## src/rtl/pst_mon_pkg.sv

```systemverilog
// Shared definitions for the PST convergence monitor: FSM encoding, parameter
// defaults and a saturating counter helper.
package pst_mon_pkg;

  typedef enum logic [1:0] {
    S_INIT     = 2'd0,
    S_LOCKED   = 2'd1,
    S_SETTLING = 2'd2
  } state_t;

  localparam int HOLD_DEF    = 2;
  localparam int ERR_TOL_DEF = 3;
  localparam int MIN_LAT_DEF = 2;
  localparam int TIMEOUT_DEF = 15;

  function automatic logic [7:0] sat_inc(input logic [7:0] v);
    return (v == 8'hFF) ? v : v + 8'd1;
  endfunction

endpackage

```

## src/rtl/pst_converge_monitor_if.sv

```systemverilog
// Brain-side sample stream and monitor result bundle.
interface pst_converge_monitor_if;
  logic       cyc_start;
  logic [2:0] winner;
  logic [7:0] pred_err;
  logic       switch_pulse;
  logic       done_pulse;
  logic [7:0] conv_cycles;
  logic       conv_timeout;
  logic [7:0] prev_conv_cycles;
  logic       faster;
  logic [7:0] switch_count;
  logic [7:0] abort_count;
  logic [1:0] state;

  modport master (
    output cyc_start, winner, pred_err,
    input  switch_pulse, done_pulse, conv_cycles, conv_timeout,
           prev_conv_cycles, faster, switch_count, abort_count, state
  );

  modport slave (
    input  cyc_start, winner, pred_err,
    output switch_pulse, done_pulse, conv_cycles, conv_timeout,
           prev_conv_cycles, faster, switch_count, abort_count, state
  );
endinterface

```

## src/rtl/pst_winner_debounce.sv

```systemverilog
// Winner debouncer: a new winner must persist HOLD consecutive samples before
// it replaces the stable winner; fire flags the completing sample.
module pst_winner_debounce
  import pst_mon_pkg::*;
#(
  parameter int HOLD = HOLD_DEF
) (
  input  logic       clk,
  input  logic       rst,
  input  logic       sample,
  input  logic       load,
  input  logic [2:0] winner,
  output logic       fire
);
  localparam logic [7:0] HOLD_L = 8'(HOLD);

  logic [2:0] stable_w, cand;
  logic [7:0] cand_cnt, cnt_nxt;

  always_comb begin
    cnt_nxt = 8'd0;
    if (winner == stable_w)  cnt_nxt = 8'd0;
    else if (winner == cand) cnt_nxt = cand_cnt + 8'd1;
    else                     cnt_nxt = 8'd1;
    fire = sample && (winner != stable_w) && (cnt_nxt >= HOLD_L);
  end

  always_ff @(posedge clk) begin
    if (rst) begin
      stable_w <= 3'd0;
      cand     <= 3'd0;
      cand_cnt <= 8'd0;
    end else if (load) begin
      stable_w <= winner;
      cand_cnt <= 8'd0;
    end else if (sample) begin
      // every completing path has the current winner as candidate
      if (fire) begin
        stable_w <= winner;
        cand     <= winner;
        cand_cnt <= 8'd0;
      end else begin
        if (winner != stable_w && winner != cand) cand <= winner;
        cand_cnt <= cnt_nxt;
      end
    end
  end
endmodule

```

## src/rtl/pst_converge_monitor.sv

```systemverilog
// Measures how many gamma samples the brain needs to settle (low prediction
// error) after each debounced attention switch, and keeps switch/abort stats.
module pst_converge_monitor
  import pst_mon_pkg::*;
#(
  parameter int HOLD    = HOLD_DEF,
  parameter int ERR_TOL = ERR_TOL_DEF,
  parameter int MIN_LAT = MIN_LAT_DEF,
  parameter int TIMEOUT = TIMEOUT_DEF
) (
  input logic                   clk,
  input logic                   rst,
  pst_converge_monitor_if.slave bus
);
  localparam logic [7:0] HOLD_L = 8'(HOLD);
  localparam logic [7:0] TOL_L  = 8'(ERR_TOL);
  localparam logic [7:0] MIN_L  = 8'(MIN_LAT);
  localparam logic [7:0] TO_L   = 8'(TIMEOUT);
  localparam logic [7:0] LAT0   = (HOLD_L > TO_L) ? TO_L : HOLD_L;

  state_t     st;
  logic [7:0] lat, lat_inc, done_val;
  logic       done_seen, fire, sample, load, conv_ok, to_hit;

  assign load   = bus.cyc_start && (st == S_INIT);
  assign sample = bus.cyc_start && (st == S_LOCKED || st == S_SETTLING);
  assign bus.state = st;

  pst_winner_debounce #(.HOLD(HOLD)) u_deb (
    .clk    (clk),
    .rst    (rst),
    .sample (sample),
    .load   (load),
    .winner (bus.winner),
    .fire   (fire)
  );

  // convergence beats timeout when both land on the same sample
  always_comb begin
    lat_inc  = (lat >= TO_L) ? TO_L : lat + 8'd1;
    conv_ok  = (lat_inc >= MIN_L) && (bus.pred_err <= TOL_L);
    to_hit   = (lat_inc >= TO_L);
    done_val = conv_ok ? lat_inc : TO_L;
  end

  always_ff @(posedge clk) begin
    if (rst) begin
      st                   <= S_INIT;
      lat                  <= 8'd0;
      done_seen            <= 1'b0;
      bus.switch_pulse     <= 1'b0;
      bus.done_pulse       <= 1'b0;
      bus.conv_cycles      <= 8'd0;
      bus.conv_timeout     <= 1'b0;
      bus.prev_conv_cycles <= 8'd0;
      bus.faster           <= 1'b0;
      bus.switch_count     <= 8'd0;
      bus.abort_count      <= 8'd0;
    end else begin
      bus.switch_pulse <= 1'b0;
      bus.done_pulse   <= 1'b0;
      case (st)
        S_INIT: if (bus.cyc_start) st <= S_LOCKED;
        S_LOCKED: if (sample && fire) begin
          bus.switch_pulse <= 1'b1;
          bus.switch_count <= sat_inc(bus.switch_count);
          lat              <= LAT0;
          st               <= S_SETTLING;
        end
        S_SETTLING: if (sample) begin
          if (fire) begin
            // a fresh switch restarts the measurement, dropping the open one
            bus.switch_pulse <= 1'b1;
            bus.switch_count <= sat_inc(bus.switch_count);
            bus.abort_count  <= sat_inc(bus.abort_count);
            lat              <= LAT0;
          end else if (conv_ok || to_hit) begin
            bus.done_pulse       <= 1'b1;
            bus.conv_cycles      <= done_val;
            bus.conv_timeout     <= !conv_ok;
            bus.prev_conv_cycles <= bus.conv_cycles;
            bus.faster           <= done_seen && (done_val < bus.conv_cycles);
            done_seen            <= 1'b1;
            lat                  <= lat_inc;
            st                   <= S_LOCKED;
          end else begin
            lat <= lat_inc;
          end
        end
        default: st <= S_INIT;
      endcase
    end
  end
endmodule
```

## src/flat_wrapper.sv

```systemverilog
// flat-port wrapper written by rule: the top's interface ports become plain ports
module pst_converge_monitor_flat import pst_mon_pkg::*;
#(
  parameter int HOLD    = HOLD_DEF,
  parameter int ERR_TOL = ERR_TOL_DEF,
  parameter int MIN_LAT = MIN_LAT_DEF,
  parameter int TIMEOUT = TIMEOUT_DEF
)
  (clk, rst, bus_cyc_start, bus_winner, bus_pred_err, bus_switch_pulse, bus_done_pulse, bus_conv_cycles, bus_conv_timeout, bus_prev_conv_cycles, bus_faster, bus_switch_count, bus_abort_count, bus_state);
  pst_converge_monitor_if bus_i ();
  input logic clk;
  input logic rst;
  input wire logic [$bits(bus_i.cyc_start)-1:0] bus_cyc_start;
  input wire logic [$bits(bus_i.winner)-1:0] bus_winner;
  input wire logic [$bits(bus_i.pred_err)-1:0] bus_pred_err;
  output wire logic [$bits(bus_i.switch_pulse)-1:0] bus_switch_pulse;
  output wire logic [$bits(bus_i.done_pulse)-1:0] bus_done_pulse;
  output wire logic [$bits(bus_i.conv_cycles)-1:0] bus_conv_cycles;
  output wire logic [$bits(bus_i.conv_timeout)-1:0] bus_conv_timeout;
  output wire logic [$bits(bus_i.prev_conv_cycles)-1:0] bus_prev_conv_cycles;
  output wire logic [$bits(bus_i.faster)-1:0] bus_faster;
  output wire logic [$bits(bus_i.switch_count)-1:0] bus_switch_count;
  output wire logic [$bits(bus_i.abort_count)-1:0] bus_abort_count;
  output wire logic [$bits(bus_i.state)-1:0] bus_state;
  assign bus_i.cyc_start = bus_cyc_start;
  assign bus_i.winner = bus_winner;
  assign bus_i.pred_err = bus_pred_err;
  assign bus_switch_pulse = bus_i.switch_pulse;
  assign bus_done_pulse = bus_i.done_pulse;
  assign bus_conv_cycles = bus_i.conv_cycles;
  assign bus_conv_timeout = bus_i.conv_timeout;
  assign bus_prev_conv_cycles = bus_i.prev_conv_cycles;
  assign bus_faster = bus_i.faster;
  assign bus_switch_count = bus_i.switch_count;
  assign bus_abort_count = bus_i.abort_count;
  assign bus_state = bus_i.state;
  pst_converge_monitor #(.HOLD(HOLD), .ERR_TOL(ERR_TOL), .MIN_LAT(MIN_LAT), .TIMEOUT(TIMEOUT)) u_core (.clk(clk), .rst(rst), .bus(bus_i));
endmodule
```

## config.mk

```make
export PLATFORM = ihp-sg13g2
export DESIGN_NAME = pst_converge_monitor_flat
export DESIGN_NICKNAME = d
export VERILOG_FILES = /design/src/rtl/pst_mon_pkg.sv /design/src/rtl/pst_converge_monitor_if.sv /design/src/rtl/pst_winner_debounce.sv /design/src/rtl/pst_converge_monitor.sv /design/src/flat_wrapper.sv
export SDC_FILE = /design/constraint.sdc
export NUM_CORES = 1
export LEC_CHECK = 0
export ABC_AREA = 1
export BUFFER_PORTS_ARGS = -buffer_cell sg13g2_buf_4
export CAP_MARGIN = 20
export CORE_UTILIZATION = 40
export DETAILED_ROUTE_END_ITERATION = 6
export GPL_ROUTABILITY_DRIVEN = 0
export MAX_ROUTING_LAYER = Metal4
export PLACE_DENSITY_LB_ADDON = 0.05
export SETUP_SLACK_MARGIN = 0.5
export SLEW_MARGIN = 20
export SYNTH_ARGS = -nofsm -noshare
export SYNTH_HDL_FRONTEND = slang
export SYNTH_SLANG_ARGS = --single-unit
```

## constraint.sdc

```tcl
create_clock -name clk -period 2.4 [get_ports clk]
set_clock_uncertainty 0.2 [all_clocks]
set_input_delay 0.24 -clock clk [delete_from_list [all_inputs] [get_ports clk]]
set_output_delay 0.24 -clock clk [all_outputs]
set_load 0.005 [all_outputs]
```

==> summary.md, run 1 <==
| Metric | Value |
|---|---|
| Status | `completed` |
| # placed instances | `408` |
| Post-route ant nets | `0` |
| Slew HR | `0.916` |
| Num Clock Sinks | `49` |
| R2R cell count | `14` |
| Synth Flop Type | `dfrbpq_1` |
| Hold depth | `2` |
| Crit path launch type | `flop` |
| Compound-gate portion of the synthesized area | `0.118` |
| Number of antenna violations at the first check in global routing | `0` |
| Worst-Skew Late Latency | `230 ps` |
| Initial core utilization | `0.409` |
| Yosys warnings | `1` |
| Register Area | `2400 sq um` |
| Reg-to-reg endpoint | `u_core.lat[1]` |
| Post-synthesis xor/xnor area fraction | `0.0281` |
| Leak | `356 nW` |
| Hold Violations, Final | `0` |
| Cell Pwr Density | `257 nW/um^2` |
| RSZ-0062 raised after global routing | `yes` |
| # rows | `28` |
| DRT Pass-1 Iters | `4` |
| FF-to-FF Start | `u_core.u_deb.cand_cnt[0]` |
| CTS Root Cell | `buf_4` |
| Pins over their fanout limit | `0` |
| CTS tree | `done` |
| Hold Startpoint | `u_core.bus.prev_conv_cycles[1]` |
| Max Clk Rate | `568 MHz` |
| Worst path arrival time | `1660 ps` |
| Setup ws final | `640 ps` |
| Cell Area, Synth | `4650 sq um` |
| Minimum clock period | `1760 ps` |
| Worst Hold Class | `reg2reg` |
| Die ar. | `20400 sq um` |
| Most common cell after layout, fill and taps aside | `inv_1` |
| Die height | `143 um` |
| Worst Hold Endpoint | `u_core.bus.prev_conv_cycles[1]` |
| Tcrit/Tclk final | `0.733` |
| Overflow after GRT | `0` |
| Iter 0 DRT Violations | `78` |
| Req. time, crit path | `2300 ps` |
| Placement Setup Slack | `439 ps` |
| Area Growth Syn to Fin | `26.7%` |
| Setup TNS | `0 ps` |
| Tap cells | `0` |
| Mux cell area share after synthesis | `0` |
| Core Area | `11400 sq um` |
| Worst-Margin Slew | `211 ps` |
| Drc violations | `0` |
| NumNets Final | `444` |
| Via count | `2059` |
| Overall power | `1.52 mW` |
| ANT cells | `0` |
| Cell variety after synth | `27` |
| Port Buf Inserts | `41` |
| Fillers | `720` |
| Proportion of layout cells with a drive suffix above 1 | `0.170` |
| Commonest non-fill, non-tap cells in the layout | `53 x inv_1, 52 x buf_4, 49 x tiehi` |
| Largest net degree at the start of global routing | `9` |
| Crit Path Class | `reg2reg` |
| Register bit total from synthesis | `49` |
| DIE WIDTH | `143 um` |
| Syn Inst Count | `319` |
| CP Capture Type | `flop` |
| Final WL | `7.38 mm` |
| I/O pins | `52` |
| Post-synthesis simple-gate area fraction | `0.249` |
| Setup-failing EPs final | `0` |
| Gr usage total | `0.0735` |
| Max_cap viols | `0` |
| Crit-path max FO | `6` |
| Clk pin slew, worst setup/hold paths | `50 ps` |
| Inserted Clock Buffers | `9` |
| Setup slack, reg-to-reg | `640 ps` |
| Area of the multi-input gates | `1850 sq um` |
| VDD IR-drop max | `2.78 mV` |
| Post-synthesis sequential area ratio | `0.516` |
| Routed len/inst | `17.0 um` |
| Hpwl dp | `5.76 mm` |
| H-tree levels | `3` |
| Avg Inst Size Synth | `14.6 sq um` |
| Slew Viols, Final | `0` |
| First-pass GRT wire length | `12.3 mm` |
| Vias per cell | `4.73` |
| Number of global-route vias before repair | `2200` |
| Largest family of logic cells by synthesized area | `simple AND/OR/NAND/NOR gates` |
| Non-filler cells in the finished layout | `435` |
| Clock tree buffer depth | `2` |
## power breakdown
group | internal, mW | switching, mW
Clock | 0.147 | 0.182
Sequential | 1.11 | 0.00438
Combinational | 0.0301 | 0.0407
## worst max-delay path, cell delays in order (launching register included)
cell	delay, ps
dfrbpq_2	220
nand2_2	70
nor2_2	100
nand4_1	190
nand2_1	70
nand3_1	80
nand3_1	70
nand2_2	90
buf_4	110
inv_1	30
nand2_1	60
nand2b_1	70
buf_1	110
nor2_1	50
nor3_1	110
## cell families (layout without fill, tap and decap cells)
group / count (synthesis) / count (layout)
AOI/OAI and AO/OA: 60 / 60
and+or+nand+nor: 136 / 136
xor gates and xnor gates: 9 / 9
DFF: 49 / 49
buffers and inverters: 63 / 124
other: 2 / 57
## per-layer routing
metal   global-route usage  up-vias  wire (um)
Metal1                   -     1223          -
Metal2               0.133      834       4090
Metal3              0.0845        2       3270
Metal4                   0        0         24
Metal5                   -        -          0
## metrics by stage
step	instance area (sq um)	hold WS, ps	util
floorplan	5050	64.7	-
global placement	5570	76.5	0.490
detailed placement	5570	78.8	0.490
CTS	5830	2.04	0.512
global route	5890	111	0.518
finish	5890	90.1	0.518
## synthesized netlist by cell type, drive strengths merged (2+ instances only)
cell,number,area share
dfrbpq,49,0.52
inv,48,0.057
nor2,44,0.072
nand2,38,0.061
a21oi,37,0.072
nor3,21,0.047
o21ai,21,0.041
nand3,16,0.031
buf,15,0.028
nor2b,9,0.021
xnor2,9,0.028
nand2b,4,0.0090
and2,2,0.0039
## final cells by class
| class | count | share of cell area |
|---|---|---|
| clock buffer | 9 | 0.0222 |
| tie | 57 | 0.0702 |
| sequential | 49 | 0.408 |
| inverter | 48 | 0.0450 |
| multi-input combinational | 205 | 0.313 |
| timing repair buffer | 60 | 0.135 |
| clock inverter | 7 | 0.00647 |
## worst max path at each step
| stage | startpoint | end | slack, ps | depth (start not counted) |
|---|---|---|---|---|
| floorplan | bus_winner[1] | u_core.bus.abort_count[5] | 880 | 14 |
| global placement | bus_winner[2] | u_core.lat[3] | 490 | 15 |
| detailed placement | u_core.u_deb.cand_cnt[0] | u_core.lat[3] | 440 | 15 |
| CTS | u_core.u_deb.cand_cnt[0] | u_core.lat[1] | 530 | 14 |
| global route | u_core.u_deb.cand_cnt[0] | u_core.lat[1] | 490 | 14 |
| finish | u_core.u_deb.cand_cnt[0] | u_core.lat[1] | 640 | 14 |
## sequential cells by signal (all words and copies together) (netlist names), 2 cells and up
signal,cells
u_core.bus.state,2
u_core.u_deb.cand,3
u_core.bus.abort_count,8
u_core.bus.conv_cycles,4
u_core.lat,4
u_core.bus.prev_conv_cycles,4
u_core.bus.switch_count,8
u_core.u_deb.stable_w,3
u_core.u_deb.cand_cnt,8
## repair_timing
item / in CTS / in global routing
hold buffers: 4 / 1
hold endpoints to repair: 10 / 1
setup buffers: 2 / 4
pin swaps: 1 / 0
gates resized for setup: 1 / 6
endpoints found under the setup margin: 5 / 21
(Power assumes the default switching activity.)
==> run 2, diff against run 1 <==
==> constraint.sdc (replaced) <==
create_clock -name clk -period 1.8 [get_ports clk]
set_clock_uncertainty 0.2 [all_clocks]
set_input_delay 0.18 -clock clk [delete_from_list [all_inputs] [get_ports clk]]
set_output_delay 0.18 -clock clk [all_outputs]
set_load 0.005 [all_outputs]
==> run 2 against run 1 <==
Effect of this change: highest routed layer unchanged; utilization is 4.2 points higher; cell count is 6.7% higher; fmax is 4.3% higher; critical path depth stayed put; clock power is 37% higher; wire length is 13% higher; sequential share of layout area is 3.1 points lower; die area stayed put.
==> summary.md, run 2 (synthesis results as in run 1) <==
| Metric | Value |
|---|---|
| Port Buf Inserts | `41` |
| Setup ws final | `112 ps` |
| Area Growth Syn to Fin | `37.1%` |
| Min Hold Slack | `77.4 ps` |
| Tcrit/Tclk final | `0.938` |
| Leak | `339 nW` |
| Overflow after GRT | `0` |
| Die ar. | `20400 sq um` |
| Most common cell after layout, fill and taps aside | `buf_4` |
| Final WL | `8.34 mm` |
| Max Clk Rate | `592 MHz` |
| Die height | `143 um` |
| Vias per cell | `4.85` |
| Crit-path slowest cell | `dfrbpq_2` |
| WP buf/inv | `5` |
| CP Capture Type | `flop` |
| Crit-path max FO | `6` |
| Worst Hold Class | `in2reg` |
| Tap cells | `0` |
| Largest net degree at the start of global routing | `9` |
| Crit path launch type | `flop` |
| Crit Path Class | `reg2reg` |
| Number of global-route vias before repair | `2267` |
| NumNets Final | `473` |
| H-tree levels | `3` |
| RSZ-0062 raised after global routing | `yes` |
| CTS Root Cell | `buf_4` |
| # rows | `28` |
| Setup-failing EPs final | `0` |
| Routed wl Metal4 | `74 um` |
| Worst-Margin Slew | `246 ps` |
| Req. time, crit path | `1710 ps` |
| Initial core utilization | `0.409` |
| First-pass GRT wire length | `13.1 mm` |
| Worst path max stage delay | `200 ps` |
| Max_cap viols | `0` |
| Iter 0 DRT Violations | `111` |
| Post-route ant nets | `0` |
| Placement Setup Slack | `41.4 ps` |
| DIE WIDTH | `143 um` |
| Core Area | `11400 sq um` |
| CP top delay family | `simple AND/OR/NAND/NOR gates` |
| Gr usage total | `0.0790` |
| CTS tree | `done` |
| Drc violations | `0` |
| Via count | `2249` |
| Proportion of layout cells with a drive suffix above 1 | `0.289` |
| Slew Viols, Final | `0` |
| Slew HR | `0.902` |
| Wire length on Metal3 | `3.57 mm` |
| Inserted Clock Buffers | `9` |
| I/O pins | `52` |
| Cell Pwr Density | `321 nW/um^2` |
| VDD IR-drop max | `10.8 mV` |
| CP Cell Sequence | `nand2_2 -> nor2_2 -> buf_1 -> xnor2_1 -> a21oi_1 -> nor2_1 -> nand3_1 -> nand2_2 -> buf_1 -> buf_2 -> buf_8 -> nand2_2 -> buf_1 -> a21oi_1` |
| DRT Pass-1 Iters | `4` |
| Commonest non-fill, non-tap cells in the layout | `51 x buf_4, 49 x inv_1, 49 x tiehi` |
| Routed len/inst | `18.0 um` |
| Worst-Skew Late Latency | `240 ps` |
| Hpwl dp | `6.07 mm` |
| Worst path arrival time | `1600 ps` |
| Num Clock Sinks | `49` |
| Largest registers | `u_core.bus.abort_count (8), u_core.bus.switch_count (8), u_core.u_deb.cand_cnt (8)` |
| Pins over their fanout limit | `0` |
| Metal2 Wirelength | `4.70 mm` |
| Clk pin slew, worst setup/hold paths | `50 ps` |
| Minimum clock period | `1690 ps` |
| Clock tree buffer depth | `2` |
| Setup TNS | `0 ps` |
| Hold Violations, Final | `0` |
| Number of antenna violations at the first check in global routing | `0` |
| Status | `completed` |
| ANT cells | `0` |
[run 2: cell count changes in the layout (fill, tap and decap cells not counted), moves of 4 or more]
cell     before  now
a21oi_1      37   28
a21oi_2       0    9
buf_1        11   32
buf_2         1    8
inv_1        53   49
inv_2         2    6
nand2_1      35   24
nand2_2       3   14
nor2_1       39   25
nor2_2        5   19
nor3_1       17    7
nor3_2        4   14
[run 2: where the power goes]
group          internal, mW  switching [mW]  total [mW]
combinational        0.0442          0.0623       0.107
clock                 0.196           0.255       0.451
sequential             1.48         0.00527        1.49
[run 2: what timing repair did]
action	4_1_cts	5_1_grt
setup buffers	15	14
hold buffers	4	1
setup endpoints to repair	42	44
gates resized for setup	19	43
pin swaps	11	19
hold endpoints to repair	10	3
[run 2: metal layers]
metal / vias up / track usage / share of wire
Metal5: - / - / 0
Metal4: 0 / 0 / 0.0089
Metal3: 20 / 0.0905 / 0.43
Metal2: 951 / 0.143 / 0.56
Metal1: 1278 / - / -
[run 2: final cells by class]
type / count / area, sq um
fillers: 670 / 5000
flip-flops and latches: 49 / 2410
multi-input cells: 205 / 2070
repair buffers: 89 / 1040
tie cells: 57 / 414
inverters: 48 / 272
clock buffers: 9 / 131
clock inverters: 7 / 38.1
[run 2: final timing paths]
kind	from	to	slack (ps)	cells past startpoint
min	rst	u_core.bus.abort_count[3]	80	4
max reg2reg	u_core.u_deb.cand_cnt[1]	u_core.u_deb.stable_w[2]	110	14
max	u_core.u_deb.cand_cnt[1]	u_core.u_deb.stable_w[2]	110	14
min reg2reg	u_core.done_seen	u_core.bus.faster	90	2
[run 2: through the flow]
step / util / instance area (sq um) / power [mW] / cells
finish: 0.560 / 6380 / 2.04 / 464
global route: 0.560 / 6380 / 2.12 / 464
CTS: 0.532 / 6060 / 2.06 / 449
detailed placement: 0.496 / 5640 / 1.60 / 414
global placement: 0.496 / 5640 / 1.59 / 414
floorplan: - / 5080 / 1.57 / 374
[run 2: tightest hold or removal path, cell delays in order]
cell and delay [ps]:
buf_4 70, inv_1 130, nand2_1 70, a21oi_1 30
==> run 3, diff against run 2 <==
==> constraint.sdc (replaced) <==
create_clock -name clk -period 1.7 [get_ports clk]
set_clock_uncertainty 0.2 [all_clocks]
set_input_delay 0.17 -clock clk [delete_from_list [all_inputs] [get_ports clk]]
set_output_delay 0.17 -clock clk [all_outputs]
set_load 0.005 [all_outputs]
==> run 3 against run 2 <==
Effect of this change: clock-buffer cell count unchanged; non-clock buffer count increased by 5; global-route usage decreased by 0.076 points; utilization increased by 0.11 points; die area unchanged; cell area increased by 0.20%; first-iteration DRC count decreased by 43%; clock power increased by 3%; cell count increased by 1.1%; setup slack got worse by 88 ps; largest power group unchanged; highest routed layer unchanged.
==> summary.md, run 3 (synthesis results as in run 1) <==
| Metric | Value |
|---|---|
| Most common cell after layout, fill and taps aside | `buf_4` |
| Die ar. | `20400 sq um` |
| Worst-Skew Late Latency | `230 ps` |
| Setup-failing EPs final | `0` |
| Worst path arrival time | `1590 ps` |
| Proportion of layout cells with a drive suffix above 1 | `0.288` |
| Initial core utilization | `0.409` |
| Leak | `340 nW` |
| Hpwl dp | `6.07 mm` |
| CTS tree | `done` |
| # rows | `28` |
| Crit path launch type | `flop` |
| Post-route ant nets | `0` |
| H-tree levels | `3` |
| Core Area | `11400 sq um` |
| CP Capture Type | `flop` |
| Tcrit/Tclk final | `0.986` |
| Crit-path max FO | `6` |
| Final WL | `8.21 mm` |
| Req. time, crit path | `1610 ps` |
| # placed instances | `427` |
| Gr usage total | `0.0782` |
| Min Hold Slack | `47.3 ps` |
| Commonest non-fill, non-tap cells in the layout | `51 x buf_4, 49 x tiehi, 46 x inv_1` |
| Most used cell, CP | `nand2_2` |
| Worst path max stage delay | `190 ps` |
| ANT cells | `0` |
| Clock tree buffer depth | `2` |
| Port Buf Inserts | `41` |
| Worst Hold Class | `in2reg` |
| Pins over their fanout limit | `0` |
| Iter 0 DRT Violations | `63` |
| Vias per cell | `4.77` |
| Final core utilization | `0.561` |
| CTS Root Cell | `buf_4` |
| DRT Pass-1 Iters | `4` |
| I/O pins | `52` |
| Area Growth Syn to Fin | `37.3%` |
| Number of antenna violations at the first check in global routing | `0` |
| VDD IR-drop max | `4.63 mV` |
| Slew Viols, Final | `0` |
| Overall power | `2.15 mW` |
| Overflow after GRT | `0` |
| DIE WIDTH | `143 um` |
| CP Cell Sequence | `nand2_2 -> nor2_2 -> nand4_1 -> buf_1 -> inv_2 -> nand2b_1 -> nand3_1 -> nand3_1 -> nand2_2 -> buf_2 -> nand2_2 -> nor2_2 -> nor2b_2 -> nor3_2` |
| Minimum clock period | `1680 ps` |
| Crit-path slowest cell | `dfrbpq_2` |
| Clk pin slew, worst setup/hold paths | `50 ps` |
| Cell Pwr Density | `337 nW/um^2` |
| Tap cells | `0` |
| Inserted Clock Buffers | `9` |
| Largest registers | `u_core.bus.abort_count (8), u_core.bus.switch_count (8), u_core.u_deb.cand_cnt (8)` |
| Status | `completed` |
| RSZ-0062 raised after global routing | `yes` |
| Hold Violations, Final | `0` |
| Max_cap viols | `0` |
| Max Clk Rate | `597 MHz` |
| Routed len/inst | `17.5 um` |
| Number of global-route vias before repair | `2357` |
| Non-filler cells in the finished layout | `469` |
| Crit Path Class | `reg2reg` |
| Worst-Margin Slew | `229 ps` |
| Slew HR | `0.909` |
| Drc violations | `0` |
| Via count | `2239` |
| Die height | `143 um` |
| NumNets Final | `478` |
| Num Clock Sinks | `49` |
| Largest net degree at the start of global routing | `9` |
| First-pass GRT wire length | `13.1 mm` |
[run 3: critical path, delay by kind of cell, from the launching register on]
kind,cells,cell delay (ps)
buffers and inverters,3,240
DFF,1,190
and+or+nand+nor,11,930
[run 3: timing repair]
item,CTS,global route
hold buffers,4,0
setup buffers,14,8
setup endpoints to repair,43,49
gates resized for setup,16,42
pin swaps,6,19
endpoints found under the hold margin,7,0
[run 3: routing by layer]
layer | vias to the layer above | track usage | routed length (um)
Metal2 | 933 | 0.140 | 4640
Metal4 | 0 | 0 | 56
Metal3 | 12 | 0.0908 | 3510
Metal5 | - | - | 0
Metal1 | 1294 | - | -
[run 3: final timing paths]
check,end,slack (ps),cells past startpoint,start
hold / removal,u_core.bus.prev_conv_cycles[3],50,4,rst
setup reg to reg,u_core.lat[1],20,14,u_core.u_deb.cand_cnt[0]
hold reg to reg,u_core.bus.conv_timeout,90,2,u_core.bus.conv_timeout
setup / recovery,u_core.lat[1],20,14,u_core.u_deb.cand_cnt[0]
[run 3: where the power goes]
group | total (mW) | internal, mW | switching (mW)
combinational | 0.111 | 0.0468 | 0.0641
clock | 0.463 | 0.208 | 0.255
sequential | 1.58 | 1.57 | 0.00584
[run 3: through the flow]
stage	worst slack (ps)	instance area (sq um)	TNS, ps
3_3_place_gp	-13.9	5760	-34.5
5_1_grt	-167	6390	-4790
3_5_place_dp	-38.4	5760	-129
6_report	24.1	6390	0
2_1_floorplan	215	5080	0
4_1_cts	66.9	6160	0
[run 3: final cells by class]
| type | count | area (sq um) |
|---|---|---|
| clock buffer | 9 | 131 |
| clock inverter | 7 | 38.1 |
| fill | 673 | 4990 |
| inverter | 48 | 278 |
| multi-input combinational | 205 | 2050 |
| sequential | 49 | 2410 |
| tie | 57 | 414 |
| timing repair buffer | 94 | 1070 |
